**config.mk**
```make
export PLATFORM = ihp-sg13g2
export DESIGN_NAME = reset_seq
export DESIGN_NICKNAME = d
export VERILOG_FILES = /design/src/rtl/reset_seq.sv
export SDC_FILE = /design/constraint.sdc
export NUM_CORES = 1
export LEC_CHECK = 0
export ABC_AREA = 1
export BUFFER_PORTS_ARGS = -buffer_cell sg13g2_buf_2
export CORE_AREA = 22 22 85 88
export CTS_CLUSTER_DIAMETER = 30
export DETAILED_ROUTE_END_ITERATION = 8
export DIE_AREA = 0 0 107 110
export PLACE_DENSITY = 0.74
export SLEW_MARGIN = 20
export SYNTH_ARGS = -nofsm -noshare
export SYNTH_HDL_FRONTEND = slang
export SYNTH_SLANG_ARGS = --single-unit
```
**constraint.sdc**
```tcl
create_clock -name clk -period 1.7 [get_ports clk]
set_clock_uncertainty 0.05 [all_clocks]
set_input_delay 0.17 -clock clk [delete_from_list [all_inputs] [get_ports clk]]
set_output_delay 0.17 -clock clk [all_outputs]
set_load 0.02 [all_outputs]
```
**src/rtl/reset_seq.sv**
```systemverilog
// USB power-up reset sequencer: PLL lock -> PHY reset release -> core reset release -> D+ pull-up.
// Optional soft detach (DETACHED state, detach port) is enabled by defining RESET_SEQ_SOFT_DETACH_EN.
//
// state       | meaning
// HOLD        | upstream reset asserted, everything held in reset
// WAIT_LOCK   | waiting for pll_locked
// PHY_WAIT    | PLL locked, counting PHY_DLY before releasing phy_reset
// CORE_WAIT   | PHY running, counting CORE_DLY before releasing core_reset
// ATTACH_WAIT | core running, counting ATTACH_DLY before enabling the pull-up
// RUN         | attached to the bus, ready=1
// DETACHED    | software detach: pull-up off, PHY and core stay out of reset
module reset_seq #(
   parameter int PHY_DLY    = 24,
   parameter int CORE_DLY   = 240,
   parameter int ATTACH_DLY = 24000
) (
   input  logic clk,
   input  logic reset,
   input  logic pll_locked,
`ifdef RESET_SEQ_SOFT_DETACH_EN
   input  logic detach,
`endif
   output logic phy_reset,
   output logic core_reset,
   output logic pullup_en,
   output logic ready
);

   localparam int MAX_PC  = (PHY_DLY > CORE_DLY) ? PHY_DLY : CORE_DLY;
   localparam int MAX_DLY = (MAX_PC > ATTACH_DLY) ? MAX_PC : ATTACH_DLY;
   localparam int CW      = $clog2(MAX_DLY + 1);

   // Counter is cleared on state entry, so the last cycle of a wait sees DLY-1.
   localparam logic [CW-1:0] PHY_TC    = CW'(PHY_DLY - 1);
   localparam logic [CW-1:0] CORE_TC   = CW'(CORE_DLY - 1);
   localparam logic [CW-1:0] ATTACH_TC = CW'(ATTACH_DLY - 1);

   typedef enum logic [2:0] {
      HOLD        = 3'd0,
      WAIT_LOCK   = 3'd1,
      PHY_WAIT    = 3'd2,
      CORE_WAIT   = 3'd3,
      ATTACH_WAIT = 3'd4,
      RUN         = 3'd5
`ifdef RESET_SEQ_SOFT_DETACH_EN
      , DETACHED  = 3'd6
`endif
   } state_t;

   state_t          r_state;
   state_t          w_state_nxt;
   logic [CW-1:0]   r_cnt;
   logic [CW-1:0]   w_cnt_nxt;
   logic            r_phy_reset;
   logic            r_core_reset;
   logic            r_pullup_en;
   logic            r_ready;
   logic            w_phy_reset_nxt;
   logic            w_core_reset_nxt;
   logic            w_pullup_en_nxt;
   logic            w_ready_nxt;

   always_comb begin
      w_state_nxt = r_state;
      case (r_state)
         HOLD:        w_state_nxt = WAIT_LOCK;
         WAIT_LOCK:   if (pll_locked) w_state_nxt = PHY_WAIT;
         PHY_WAIT:    if (!pll_locked) w_state_nxt = WAIT_LOCK;
                      else if (r_cnt == PHY_TC) w_state_nxt = CORE_WAIT;
         CORE_WAIT:   if (!pll_locked) w_state_nxt = WAIT_LOCK;
                      else if (r_cnt == CORE_TC) w_state_nxt = ATTACH_WAIT;
         ATTACH_WAIT: if (!pll_locked) w_state_nxt = WAIT_LOCK;
                      else if (r_cnt == ATTACH_TC) w_state_nxt = RUN;
         RUN: begin
            if (!pll_locked) w_state_nxt = WAIT_LOCK;
`ifdef RESET_SEQ_SOFT_DETACH_EN
            else if (detach) w_state_nxt = DETACHED;
`endif
         end
`ifdef RESET_SEQ_SOFT_DETACH_EN
         DETACHED:    if (!pll_locked) w_state_nxt = WAIT_LOCK;
                      else if (!detach) w_state_nxt = ATTACH_WAIT;
`endif
         default:     w_state_nxt = HOLD;
      endcase
      if (reset) w_state_nxt = HOLD;

      w_cnt_nxt = r_cnt;
      if (w_state_nxt != r_state)
         w_cnt_nxt = '0;
      else if ((r_state == PHY_WAIT) || (r_state == CORE_WAIT) || (r_state == ATTACH_WAIT))
         w_cnt_nxt = r_cnt + CW'(1);

      // Outputs are decoded from the next state so they switch on the same edge as the state.
      w_phy_reset_nxt  = 1'b1;
      w_core_reset_nxt = 1'b1;
      w_pullup_en_nxt  = 1'b0;
      w_ready_nxt      = 1'b0;
      case (w_state_nxt)
         CORE_WAIT: begin
            w_phy_reset_nxt  = 1'b0;
         end
         ATTACH_WAIT: begin
            w_phy_reset_nxt  = 1'b0;
            w_core_reset_nxt = 1'b0;
         end
         RUN: begin
            w_phy_reset_nxt  = 1'b0;
            w_core_reset_nxt = 1'b0;
            w_pullup_en_nxt  = 1'b1;
            w_ready_nxt      = 1'b1;
         end
`ifdef RESET_SEQ_SOFT_DETACH_EN
         DETACHED: begin
            w_phy_reset_nxt  = 1'b0;
            w_core_reset_nxt = 1'b0;
         end
`endif
         default: begin
            w_phy_reset_nxt  = 1'b1;
         end
      endcase
   end

   always_ff @(posedge clk) begin
      if (reset) begin
         r_state      <= HOLD;
         r_cnt        <= '0;
         r_phy_reset  <= 1'b1;
         r_core_reset <= 1'b1;
         r_pullup_en  <= 1'b0;
         r_ready      <= 1'b0;
      end else begin
         r_state      <= w_state_nxt;
         r_cnt        <= w_cnt_nxt;
         r_phy_reset  <= w_phy_reset_nxt;
         r_core_reset <= w_core_reset_nxt;
         r_pullup_en  <= w_pullup_en_nxt;
         r_ready      <= w_ready_nxt;
      end
   end

   assign phy_reset  = r_phy_reset;
   assign core_reset = r_core_reset;
   assign pullup_en  = r_pullup_en;
   assign ready      = r_ready;

endmodule

```
# After elaboration in Yosys (flattened, before gate mapping)
# Index checks and enable logic that the tools add are counted.
totals:
  reg_bits: 21
classes:
  addsub: 1
  n_eq_ne: 12
  muxes: 13
  reduce_logical: 6
ops:
  columns: ["op", "count"]
  rows:
  - ["2-to-1 mux 3 bit", 9]
  - ["one-hot mux 3 bit (6 select lines)", 1]
  - ["adder 15 x 1 -> 15 bit (second input constant)", 1]
  - ["== test 15 bit (second input constant)", 1]
  - ["== test 15 x 5 -> 1 bit (second input constant)", 1]
  - ["== test 15 x 8 -> 1 bit (second input constant)", 1]
  - ["== test 3 bit (second input constant)", 4]
  - ["== test 3 x 2 -> 1 bit (second input constant)", 3]
  - ["OR reduction 2 bit", 2]
  - ["== test 3 x 1 -> 1 bit (second input constant)", 1]
  - ["zero test 3 bit", 1]
  - ["2-to-1 mux 1 bit", 3]
  - ["!= test 3 bit", 1]
  - ["OR reduction 3 bit", 1]
  - ["logical OR 1 bit", 2]

# Longest topological paths before layout
# Gate-level depths: netlist (run 1).
logic_depth:
  ltp_word: 8
  depth_mapped: 13
  depth_no_buf: 12

# Least setup slack after synthesis (run 1)
# OpenSTA, ideal clock, no wires.
synth_path:
  kind: "reg2reg"
  startpoint: "register r_state[0]"
  endpoint: "register r_cnt[11]"
  setup_ns: 0.119
  t_arrival_ns: 1.095
  t_required_ns: 1.531
  path_slack_ns: 0.436
  path_stages_with_launch: 10
  synth_period_minus_slack_ns: 1.264
  cell_sequence: "dfrbpq_1 -> inv_4 -> nand3_1 -> nand2_2 -> nand4_1 -> nor3_2 -> nand2_2 -> nor2_2 -> xnor2_1 -> nor2_1"
synth_between:
  elab_chain_cells: 6
synth_rtl:
  columns: ["item", "line_no", "rtl"]
  rows:
  - ["start, declared", "50", "state_t r_state;"]
  - ["start signal, assigned", "134", "r_state <= w_state_nxt;"]
  - ["2-to-1 mux 3 bit (on tied branches)", "73, 69, 71", null]
  - ["2-to-1 mux 3 bit (on tied branches)", "72, 68, 70", null]
  - ["one-hot mux 3 bit (6 select lines)", "65", "case (r_state)"]
  - ["2-to-1 mux 3 bit", "86", "if (reset) w_state_nxt = HOLD;"]
  - ["!= test 3 bit", "89", "if (w_state_nxt != r_state)"]
  - ["OR reduction 2 bit (no line)", null, null]
  - ["end signal, assigned", "135", "r_cnt <= w_cnt_nxt;"]
  - ["end, declared", "52", "logic [CW-1:0] r_cnt;"]
# Parallel ways exist; a longest one is shown, timed or not.
# A chain may end at the register's enable or synchronous reset.

# Worst setup path after layout (run 1)
layout_path:
  startpoint: "register r_cnt[9]"
  endpoint: "register r_cnt[3]"
layout_between:
  elab_chain_cells: 7
layout_rtl:
  columns: ["item", "line_no", "rtl"]
  rows:
  - ["== test 15 bit, or another cell as far along", "73", "else if (r_cnt == ATTACH_TC) w_state_nxt = RUN;"]
  - ["2-to-1 mux 3 bit (on tied branches)", "73, 69, 71", null]
  - ["2-to-1 mux 3 bit (on tied branches)", "72, 68, 70", null]
  - ["one-hot mux 3 bit (6 select lines) (*)", "65", null]
  - ["2-to-1 mux 3 bit (*)", "86", null]
  - ["!= test 3 bit (*)", "89", null]
  - ["OR reduction 2 bit (no line) (*)", null, null]
# Mark *: on every way between the ends. The rest lies on a longest branch, timed or not.

==> impl_metrics.py, run 1 <==
metrics = {
    "routing": {
        "first_pass_iters": 4,
        "drtAntennaViolNets": 0,
        "routed_wl_um": 3190,
        "routedWlPerCell_um": 17.1,
        "route.detailed.drc": 0,
        "vias_per_cell": 5.22,
        "drt_iter0_drc": 66,
        "via_count": 976,
        "wl_metal2_um": 1830,
        "wl_metal3_um": 1240,
        "wl_metal4_um": 127,
    },
    "worst_setup_path": {
        "path_max_fanout": 8,
        "r2r-start": "r_cnt[9]",
        "r2r_cells": 12,
        "max_stage_delay_ps": 230,
        "r2r_end": "r_cnt[3]",
        "rrSetupSlack_ps": 210,
        "path_cells": "nor2_1 > nand2_1 > nor2_2 > nand3_1 > nor2_1 > nor2b_1 > nor2_1 > nand2_1 > nand3_1 > nand2_2 > buf_2 > nor2_1",
        "cpMostUsedCell": "nor2_1",
        "worst_ep_arrival_time_ps": 1510,
        "endpoint_kind": "flip-flop",
        "required_ps": 1730,
        "cpMaxStageDelayCell": "dfrbpq_1",
        "crit_type": "flip-flop to flip-flop",
        "startpoint_type": "flip-flop",
    },
    "floorplanning": {
        "die-height_um": 110,
        "die_area_sq_um": 11800,
        "num_io_pins": 7,
        "fp-row-count": 17,
        "dieWidth_um": 107,
        "initial_core_util_pct": 53.9,
        "core-area_sq_um": 4040,
        "taps": 0,
    },
    "worst_hold_path": {
        "whs_path_depth": 2,
        "hold_end": "r_state[0]",
        "min_path_type": "input port to flip-flop",
        "worstHoldStart": "reset",
    },
    "sta": {
        "setup_viol": 0,
        "worstMarginPinSlew_ps": 262,
        "drv_fanout": 0,
        "fin_ws_ps": 215,
        "timing.final.crit_share_pct": 87.4,
        "maxSlewViolCount": 0,
        "setup_tns_ps": 0,
        "rsz0062_at_grt": "false",
        "period_needed_ps": 1490,
        "max_freq_mhz": 673,
        "hold_viol_final": 0,
        "slew_headroom_pct": 89.5,
    },
    "logic_synthesis": {
        "synth_top_area_share_pct": 47.2,
        "yosys_warnings": 1,
        "synth_cell_types": 24,
        "ys_ff_latch": 21,
        "yosysTopAreaCell": "dfrbpq_1",
        "synth_area_sq_um": 2180,
        "synth.most_common_cell": "nor2_1",
        "synth_common_cells": "nor2_1, nand2_1, dfrbpq_1",
        "synthCells": 153,
        "ys_seq_area_share_pct": 47.2,
        "avgSynthCellArea_sq_um": 14.2,
        "synthTopCellsByArea": "dfrbpq_1, nor2_1, nand2_1",
        "ys.flop_type": "dfrbpq_1",
    },
    "placement": {
        "dp_slack_ps": 232,
        "dp.cells": 179,
        "dp.final_hpwl_um": 2510,
        "gp_congestion": 0.453,
        "numPortBuffers": 6,
        "dpl-instance-area_sq_um": 2370,
    },
    "cts": {
        "cts_made_buffers": 5,
        "cts_resized": 0,
        "cts_sinks": 21,
        "hold_buffers": 0,
        "htreeDepth": 2,
        "cts-root-buf": "buf_2",
        "cts_tree": "done",
        "clockBufferDepth": 2,
        "clkLatencyLatePin_ps": 210,
        "postCtsSetupBuffers": 0,
        "cts.clk_slew.worst_paths_ps": 70,
    },
    "layout": {
        "fin_cells": 187,
        "drive_above_1_share_pct": 14.4,
        "n_fill_cell": 238,
        "fin_area_sq_um": 2430,
        "area_delta_synth_final_pct": 11.7,
        "final_nets": 189,
        "diodes": 0,
    },
    "status": {
        "status": "finished clean",
    },
    "global_routing": {
        "antenna_found_initial": 0,
        "grt_pass1_wl_um": 5230,
        "grt_pass1_vias": 958,
        "grt_max_degree": 9,
        "grt_overflow_total": 0,
        "grt_usage_pct": 4.17,
    },
    "power_and_ir_drop": {
        "leakagePower_uw": 0.105,
        "power.internal_uw": 741,
        "p_total_uw": 889,
        "power.density_nw_per_um2": 365,
        "p_comb_share_pct": 5.0,
        "p_switching_uw": 147,
        "vdd_drop_max_v": 0.00367,
        "p_sw_share_pct": 16.6,
        "p_seq_share_pct": 75.2,
        "clkPwrFrac_pct": 19.8,
    },
    "flow_run": {
        "drv_cap": 0,
    },
}
[per-layer routing]
layer	global-route usage (%)	up-vias	share of wire, %
Metal2	11.4	408	57
Metal4	0	0	4.0
Metal3	5.92	30	39
Metal1	-	538	-
Metal5	0	-	0
[state kept, by name, indices dropped and copies added, names as in the netlist]
name / flops
r_cnt: 15
r_state: 3
core_reset: 1
phy_reset: 1
ready: 1
[power groups by stage]
| stage | Sequential (uW) | Clock, uW | Combinational [uW] |
|---|---|---|---|
| floorplan | 681 | 0 | 33.9 |
| CTS | 668 | 183 | 43.9 |
| finish | 668 | 176 | 44.8 |
| detailed placement | 681 | 0 | 43.7 |
| global placement | 681 | 0 | 43.1 |
| global route | 666 | 204 | 50.6 |
[layout by cell type (no fill, tap or decap)]
| master | Yosys | final |
|---|---|---|
| xor2_1 | 1 | 1 |
| nor3_1 | 2 | 2 |
| a21oi_1 | 9 | 9 |
| nor4_2 | 1 | 1 |
| inv_1 | 14 | 17 |
| nor2_2 | 2 | 2 |
| nand4_1 | 4 | 4 |
| nand2_1 | 23 | 23 |
| inv_2 | 2 | 2 |
| and3_1 | 1 | 1 |
| o21ai_1 | 3 | 3 |
| nand2_2 | 6 | 6 |
| xnor2_1 | 9 | 9 |
| nand3_1 | 6 | 6 |
| and2_1 | 1 | 1 |
| nor2b_1 | 2 | 2 |
| dfrbpq_1 | 21 | 21 |
| tiehi | 1 | 21 |
| nand2b_1 | 4 | 4 |
| buf_2 | 0 | 12 |
| inv_4 | 2 | 2 |
| buf_1 | 1 | 1 |
| nor2_1 | 35 | 35 |
| nor3_2 | 2 | 2 |
[cell families after synthesis]
group	Yosys count	share of synthesized area [%]
and+or+nand+nor	89	34.6
AOI/OAI and AO/OA	12	5.00
other	1	0.333
xor gates and xnor gates	10	6.66
buffers and inverters	20	6.16
DFF	21	47.2
[worst max-delay path by stage]
stage,startpoint,endpoint,slack (ps)
floorplan,r_state[0],r_cnt[11],440
global placement,r_cnt[9],r_cnt[5],230
detailed placement,r_cnt[9],r_cnt[3],230
CTS,r_cnt[9],r_cnt[3],210
global route,r_cnt[9],r_cnt[3],50
finish,r_cnt[9],r_cnt[3],210
[critical path: cells and delay by family (launching register included)]
family,cells,cell delay [ps]
AND/OR/NAND/NOR,11,920
flip-flops,1,230
buffers and inverters,1,150
[cell type report]
| type | count | area [sq um] | area share (%) |
|---|---|---|---|
| repair buffers | 8 | 70.8 | 2.91 |
| inverters | 18 | 112 | 4.62 |
| clock buffers | 5 | 45.4 | 1.86 |
| tie cells | 21 | 152 | 6.26 |
| flip-flops and latches | 21 | 1030 | 42.3 |
| clock inverters | 3 | 16.3 | 0.671 |
| multi-input cells | 111 | 1010 | 41.4 |
[per-stage QoR]
stage / hold WS [ps] / utilization, %
CTS: 24.4 / 60.3
detailed placement: 252 / 58.7
global placement: 249 / 58.7
global route: 6.44 / 60.3
floorplan: 173 / -
finish: 28.2 / 60.3
No activity file was read; power rests on OpenSTA's default activity.
==> run 2, diff against run 1 <==
Settings changed: REMOVE_ABC_BUFFERS set to 1.
==> run 2 against run 1 <==
Critical path type unchanged. Flip-flop and latch count is the same. Routed wire length shrank 0.97%. First-iteration DRC count shrank 11%. Highest routed layer unchanged. Register-to-register slack gained 50 ps.
==> impl_metrics.py, run 2 (synthesis results as in run 1) <==
metrics = {
    "status": {
        "status": "finished clean",
    },
    "floorplanning": {
        "initial_core_util_pct": 53.9,
        "core-area_sq_um": 4040,
        "die_area_sq_um": 11800,
        "dieWidth_um": 107,
        "fp-row-count": 17,
        "die-height_um": 110,
        "num_io_pins": 7,
        "taps": 0,
    },
    "power_and_ir_drop": {
        "vdd_drop_max_v": 0.00422,
        "leakagePower_uw": 0.107,
        "power.density_nw_per_um2": 364,
        "power.internal_uw": 743,
        "p_sw_share_pct": 16.9,
        "p_switching_uw": 151,
        "p_comb_share_pct": 5.4,
        "p_seq_share_pct": 74.8,
        "clkPwrFrac_pct": 19.8,
    },
    "cts": {
        "hold_buffers": 0,
        "cts-root-buf": "buf_2",
        "cts_made_buffers": 5,
        "cts_sinks": 21,
        "htreeDepth": 2,
        "clockBufferDepth": 2,
        "clkLatencyLatePin_ps": 200,
        "cts.clk_slew.worst_paths_ps": 70,
        "cts_tree": "done",
    },
    "layout": {
        "largest_reg_flops": 15,
        "seq_area_sq_um": 1030,
        "layout_commonest_cell": "nor2_1",
        "multiInputGateArea_sq_um": 1010,
        "area_delta_synth_final_pct": 12.6,
        "final_nets": 191,
        "layout_common_cells": "nor2_1, nand2_1, dfrbpq_1, tiehi, inv_1",
        "fin_cells": 189,
        "top_regs": "r_cnt (15), r_state (3)",
        "n_fill_cell": 223,
        "top_register": "r_cnt",
        "diodes": 0,
        "drive_above_1_share_pct": 14.8,
    },
    "worst_setup_path": {
        "critical_path.top_delay_family": "simple AND/OR/NAND/NOR gates",
        "endpoint_kind": "flip-flop",
        "path_buf_inv": 1,
        "r2r_cells": 12,
        "max_stage_delay_ps": 240,
        "crit_cells": 12,
        "startpoint_type": "flip-flop",
        "cpMostUsedCell": "nor2_1",
        "cpMaxStageDelayCell": "dfrbpq_1",
        "critPathCapture": "r_cnt[14]",
        "path_max_fanout": 8,
        "crit_type": "flip-flop to flip-flop",
        "worst_ep_arrival_time_ps": 1470,
        "r2r-start": "r_cnt[9]",
        "cp-startpoint": "r_cnt[9]",
        "rrSetupSlack_ps": 270,
        "r2r_end": "r_cnt[14]",
        "required_ps": 1730,
        "path_cells": "nor2_1 > nand2_1 > nor2_2 > nand3_1 > nor2_1 > nor2b_1 > nor2_2 > nand2_1 > nand3_1 > nand2_2 > buf_2 > nor2_1",
    },
    "routing": {
        "drtAntennaViolNets": 0,
        "routed_wl_um": 3160,
        "via_count": 989,
        "wl_metal4_um": 93,
        "routedWlPerCell_um": 16.7,
        "drt_iter0_drc": 59,
        "first_pass_iters": 4,
        "vias_per_cell": 5.23,
        "route.detailed.drc": 0,
        "wl_metal2_um": 1810,
        "wl_metal3_um": 1260,
    },
    "sta": {
        "timing.final.crit_share_pct": 84.4,
        "slew_headroom_pct": 90.5,
        "worstMarginPinSlew_ps": 238,
        "setup_tns_ps": 0,
        "maxSlewViolCount": 0,
        "max_freq_mhz": 697,
        "drv_fanout": 0,
        "period_needed_ps": 1430,
        "rsz0062_at_grt": "false",
        "setup_viol": 0,
        "hold_viol_final": 0,
    },
    "placement": {
        "numPortBuffers": 6,
        "dp.final_hpwl_um": 2440,
        "gp_congestion": 0.453,
        "dp.cells": 179,
    },
    "global_routing": {
        "grt_max_degree": 9,
        "grt_pass1_wl_um": 5150,
        "grt_usage_pct": 4.05,
        "grt_pass1_vias": 961,
        "grt_overflow_total": 0,
        "antenna_found_initial": 0,
    },
    "worst_hold_path": {
        "min_path_type": "input port to flip-flop",
    },
    "flow_run": {
        "drv_cap": 0,
    },
}
run 2: cell types whose count changed in the layout (fill, tap and decap cells not counted):
cell	delta
nor2_2	+1
nor2_1	-1
buf_1	+2
run 2: worst min path at each step:
stage,cells after the start,slack [ps],startpoint,end
after floorplan,1,170,reset,r_state[0]
after global placement,2,250,reset,r_state[0]
after detailed placement,2,250,reset,r_state[0]
after CTS,2,30,reset,r_state[0]
after global routing,2,20,reset,r_state[0]
final,2,40,reset,r_state[0]
run 2: layer usage:
| layer | vias up | share of wire [%] | GRT usage, % |
|---|---|---|---|
| Metal1 | 543 | - | - |
| Metal2 | 424 | 57 | 10.8 |
| Metal3 | 22 | 40 | 5.96 |
| Metal4 | 0 | 2.9 | 0 |
| Metal5 | - | 0 | 0 |
run 2: stage by stage:
stage	cell area, sq um	util (%)	setup slack, ps	hold WS (ps)	power, uW
floorplan	2300	-	434	173	712
global placement	2370	58.7	197	252	724
detailed placement	2370	58.7	160	251	726
CTS	2430	60.3	137	28.4	897
global route	2450	60.7	50.2	21.4	920
finish	2450	60.7	266	36.9	894
run 2: worst reg2reg max path: stages, from the launching register on:
cell      delay (ps)
dfrbpq_1         240
nor2_1           110
nand2_1           80
nor2_2            80
nand3_1          110
nor2_1            90
nor2b_1           60
nor2_2            80
nand2_1           90
nand3_1           70
nand2_2           70
buf_2            120
nor2_1            70
run 2: final cells by class:
class	instances	area share, %
flip-flops and latches	21	41.9
tie cells	21	6.21
repair buffers	10	3.48
clock inverters	3	0.666
clock buffers	5	1.85
multi-input cells	111	41.3
inverters	18	4.59
run 2: power groups by stage:
stage | combinational (uW) | clock [uW] | sequential (uW)
2_1_floorplan | 31.2 | 0 | 681
3_3_place_gp | 43.5 | 0 | 681
3_5_place_dp | 44.8 | 0 | 681
4_1_cts | 44.9 | 184 | 668
5_1_grt | 53.8 | 200 | 667
6_report | 48.3 | 177 | 668
run 2: timing repair:
| action | in CTS | in global routing |
|---|---|---|
| endpoints found under the setup margin | 0 | 8 |
| setup buffers | 0 | 2 |
| resized for setup | 0 | 1 |
==> run 3, diff against run 2 <==
Settings changed: CORE_AREA 22 22 85 88 to unset, CORE_MARGIN set to 22, CORE_UTILIZATION set to 54, DIE_AREA 0 0 107 110 to unset, PLACE_DENSITY 0.74 to 0.75.
Clock period 1.7 ns to 1.2 ns, I/O delays scaled along.
==> run 3 against run 2 <==
The run now ends with negative setup slack unresolved. Combinational power grew 130%. Largest power group unchanged. Global-route usage increased by 2.1 points. Via count rose by 32%. Critical endpoint unchanged. Clock power up 40%. Highest routed layer is now Metal5.
==> impl_metrics.py, run 3 (synthesis results as in run 1) <==
metrics = {
    "cts": {
        "htreeDepth": 2,
        "cts_tree": "done",
        "cts.clk_slew.worst_paths_ps": 70,
        "cts_made_buffers": 5,
        "cts-root-buf": "buf_2",
        "clkLatencyLatePin_ps": 200,
        "clockBufferDepth": 2,
        "cts_sinks": 21,
    },
    "layout": {
        "diodes": 0,
        "area_delta_synth_final_pct": 45.2,
        "top_regs": "r_cnt (15), r_state (3)",
        "drive_above_1_share_pct": 33.5,
        "layout_common_cells": "buf_1, nor2_2, tiehi, buf_2, inv_1",
        "final_nets": 256,
        "fin_area_sq_um": 3160,
        "largest_reg_flops": 15,
        "layout_commonest_cell": "buf_1",
        "top_register": "r_cnt",
    },
    "sta": {
        "setup_tns_ps": -2680,
        "hold_slack_ps": 253,
        "slew_headroom_pct": 91.8,
        "hold_viol_final": 0,
        "timing.final.crit_share_pct": 114,
        "fin_ws_ps": -167,
        "period_needed_ps": 1370,
        "maxSlewViolCount": 0,
        "drv_fanout": 0,
        "rsz0062_at_grt": "true",
        "max_freq_mhz": 732,
        "worstMarginPinSlew_ps": 205,
        "setup_viol": 17,
    },
    "floorplanning": {
        "taps": 0,
        "die-height_um": 108,
        "num_io_pins": 7,
        "die_area_sq_um": 11600,
        "core-area_sq_um": 3830,
        "fp-row-count": 16,
        "initial_core_util_pct": 56.9,
        "dieWidth_um": 108,
    },
    "placement": {
        "gp_congestion": 0.453,
        "numPortBuffers": 6,
        "dpl-instance-area_sq_um": 2700,
        "dp.final_hpwl_um": 3050,
    },
    "flow_run": {
        "drv_cap": 0,
    },
    "worst_hold_path": {
        "min_path_type": "input port to flip-flop",
        "worstHoldStart": "reset",
    },
    "global_routing": {
        "grt_usage_pct": 6.16,
        "grt_pass1_wl_um": 7490,
        "antenna_found_initial": 0,
        "grt_max_degree": 9,
        "grt_pass1_vias": 1319,
        "grt_overflow_total": 0,
    },
    "routing": {
        "drtAntennaViolNets": 0,
        "routed_wl_um": 4760,
        "via_count": 1310,
        "vias_per_cell": 5.16,
        "route.detailed.drc": 0,
        "drt_iter0_drc": 95,
        "first_pass_iters": 4,
        "routedWlPerCell_um": 18.7,
    },
    "worst_setup_path": {
        "r2r-start": "r_cnt[10]",
        "required_ps": 1230,
        "cp-startpoint": "r_cnt[10]",
        "endpoint_kind": "flip-flop",
        "path_max_fanout": 8,
        "startpoint_type": "flip-flop",
        "crit_type": "flip-flop to flip-flop",
        "worst_ep_arrival_time_ps": 1400,
    },
    "power_and_ir_drop": {
        "leakagePower_uw": 0.0626,
        "power.density_nw_per_um2": 413,
        "vdd_drop_max_v": 0.00525,
    },
    "status": {
        "status": "complete, but fails checks",
        "violations": "negative setup slack",
    },
}
## run 3: cell types whose count changed in the layout (fill, tap and decap cells not counted), moves of 10 or more
cell / change
nor2_2: +22
dfrbpq_2: +10
buf_1: +55
nor2_1: -22
dfrbpq_1: -10
## run 3: cell type report
type / count / area, sq um
multi-input combinational: 111 / 1160
sequential: 21 / 1050
fill: 150 / 668
timing repair buffer: 75 / 631
tie: 21 / 152
inverter: 18 / 114
clock buffer: 5 / 45.4
clock inverter: 3 / 16.3
## run 3: worst paths after layout
check,to,slack [ps],cells after the start
hold reg to reg,r_cnt[5],360,3
setup / recovery,r_cnt[14],-170,12
setup reg to reg,r_cnt[14],-170,12
hold / removal,r_state[1],250,5
## run 3: what timing repair did
action | 4_1_cts | 5_1_grt
endpoints found under the setup margin | 15 | 18
hold buffers | 0 | 1
endpoints found under the hold margin | 0 | 1
setup buffers | 24 | 4
pin swaps | 19 | 20
resized for setup | 34 | 26
## run 3: critical path, stage by stage, from the launching register on
cell and delay, ps:
dfrbpq_2 210, nor2_2 90, nand2_2 80, nor2_2 90, nand3_1 140, nand2b_1 90, nand2_2 60, nand3_1 40
nand2_1 60, nor2_2 70, nand2_2 90, buf_8 110, nor2_2 50
## run 3: layer usage
layer / wire, um / GRT usage (%) / vias up
Metal2: 2820 / 17.9 / 592
Metal3: 1750 / 7.83 / 43
Metal1: - / - / 673
Metal5: 11 / 0 / -
Metal4: 178 / 0.350 / 2
## run 3: power by group
group          switching, uW  internal, uW
registers               5.52           942
clock network            157          90.9
logic                   66.3          45.6
total                    229          1080
## run 3: through the flow
stage | std cells | power [uW] | util [%] | setup WS [ps]
floorplan | 171 | 1010 | - | -66.1
detailed placement | 221 | 1040 | 70.4 | -110
global route | 254 | 1350 | 82.6 | -284
CTS | 253 | 1300 | 79.9 | -86.0
finish | 254 | 1310 | 82.6 | -167
global placement | 221 | 1040 | 70.4 | -80.9
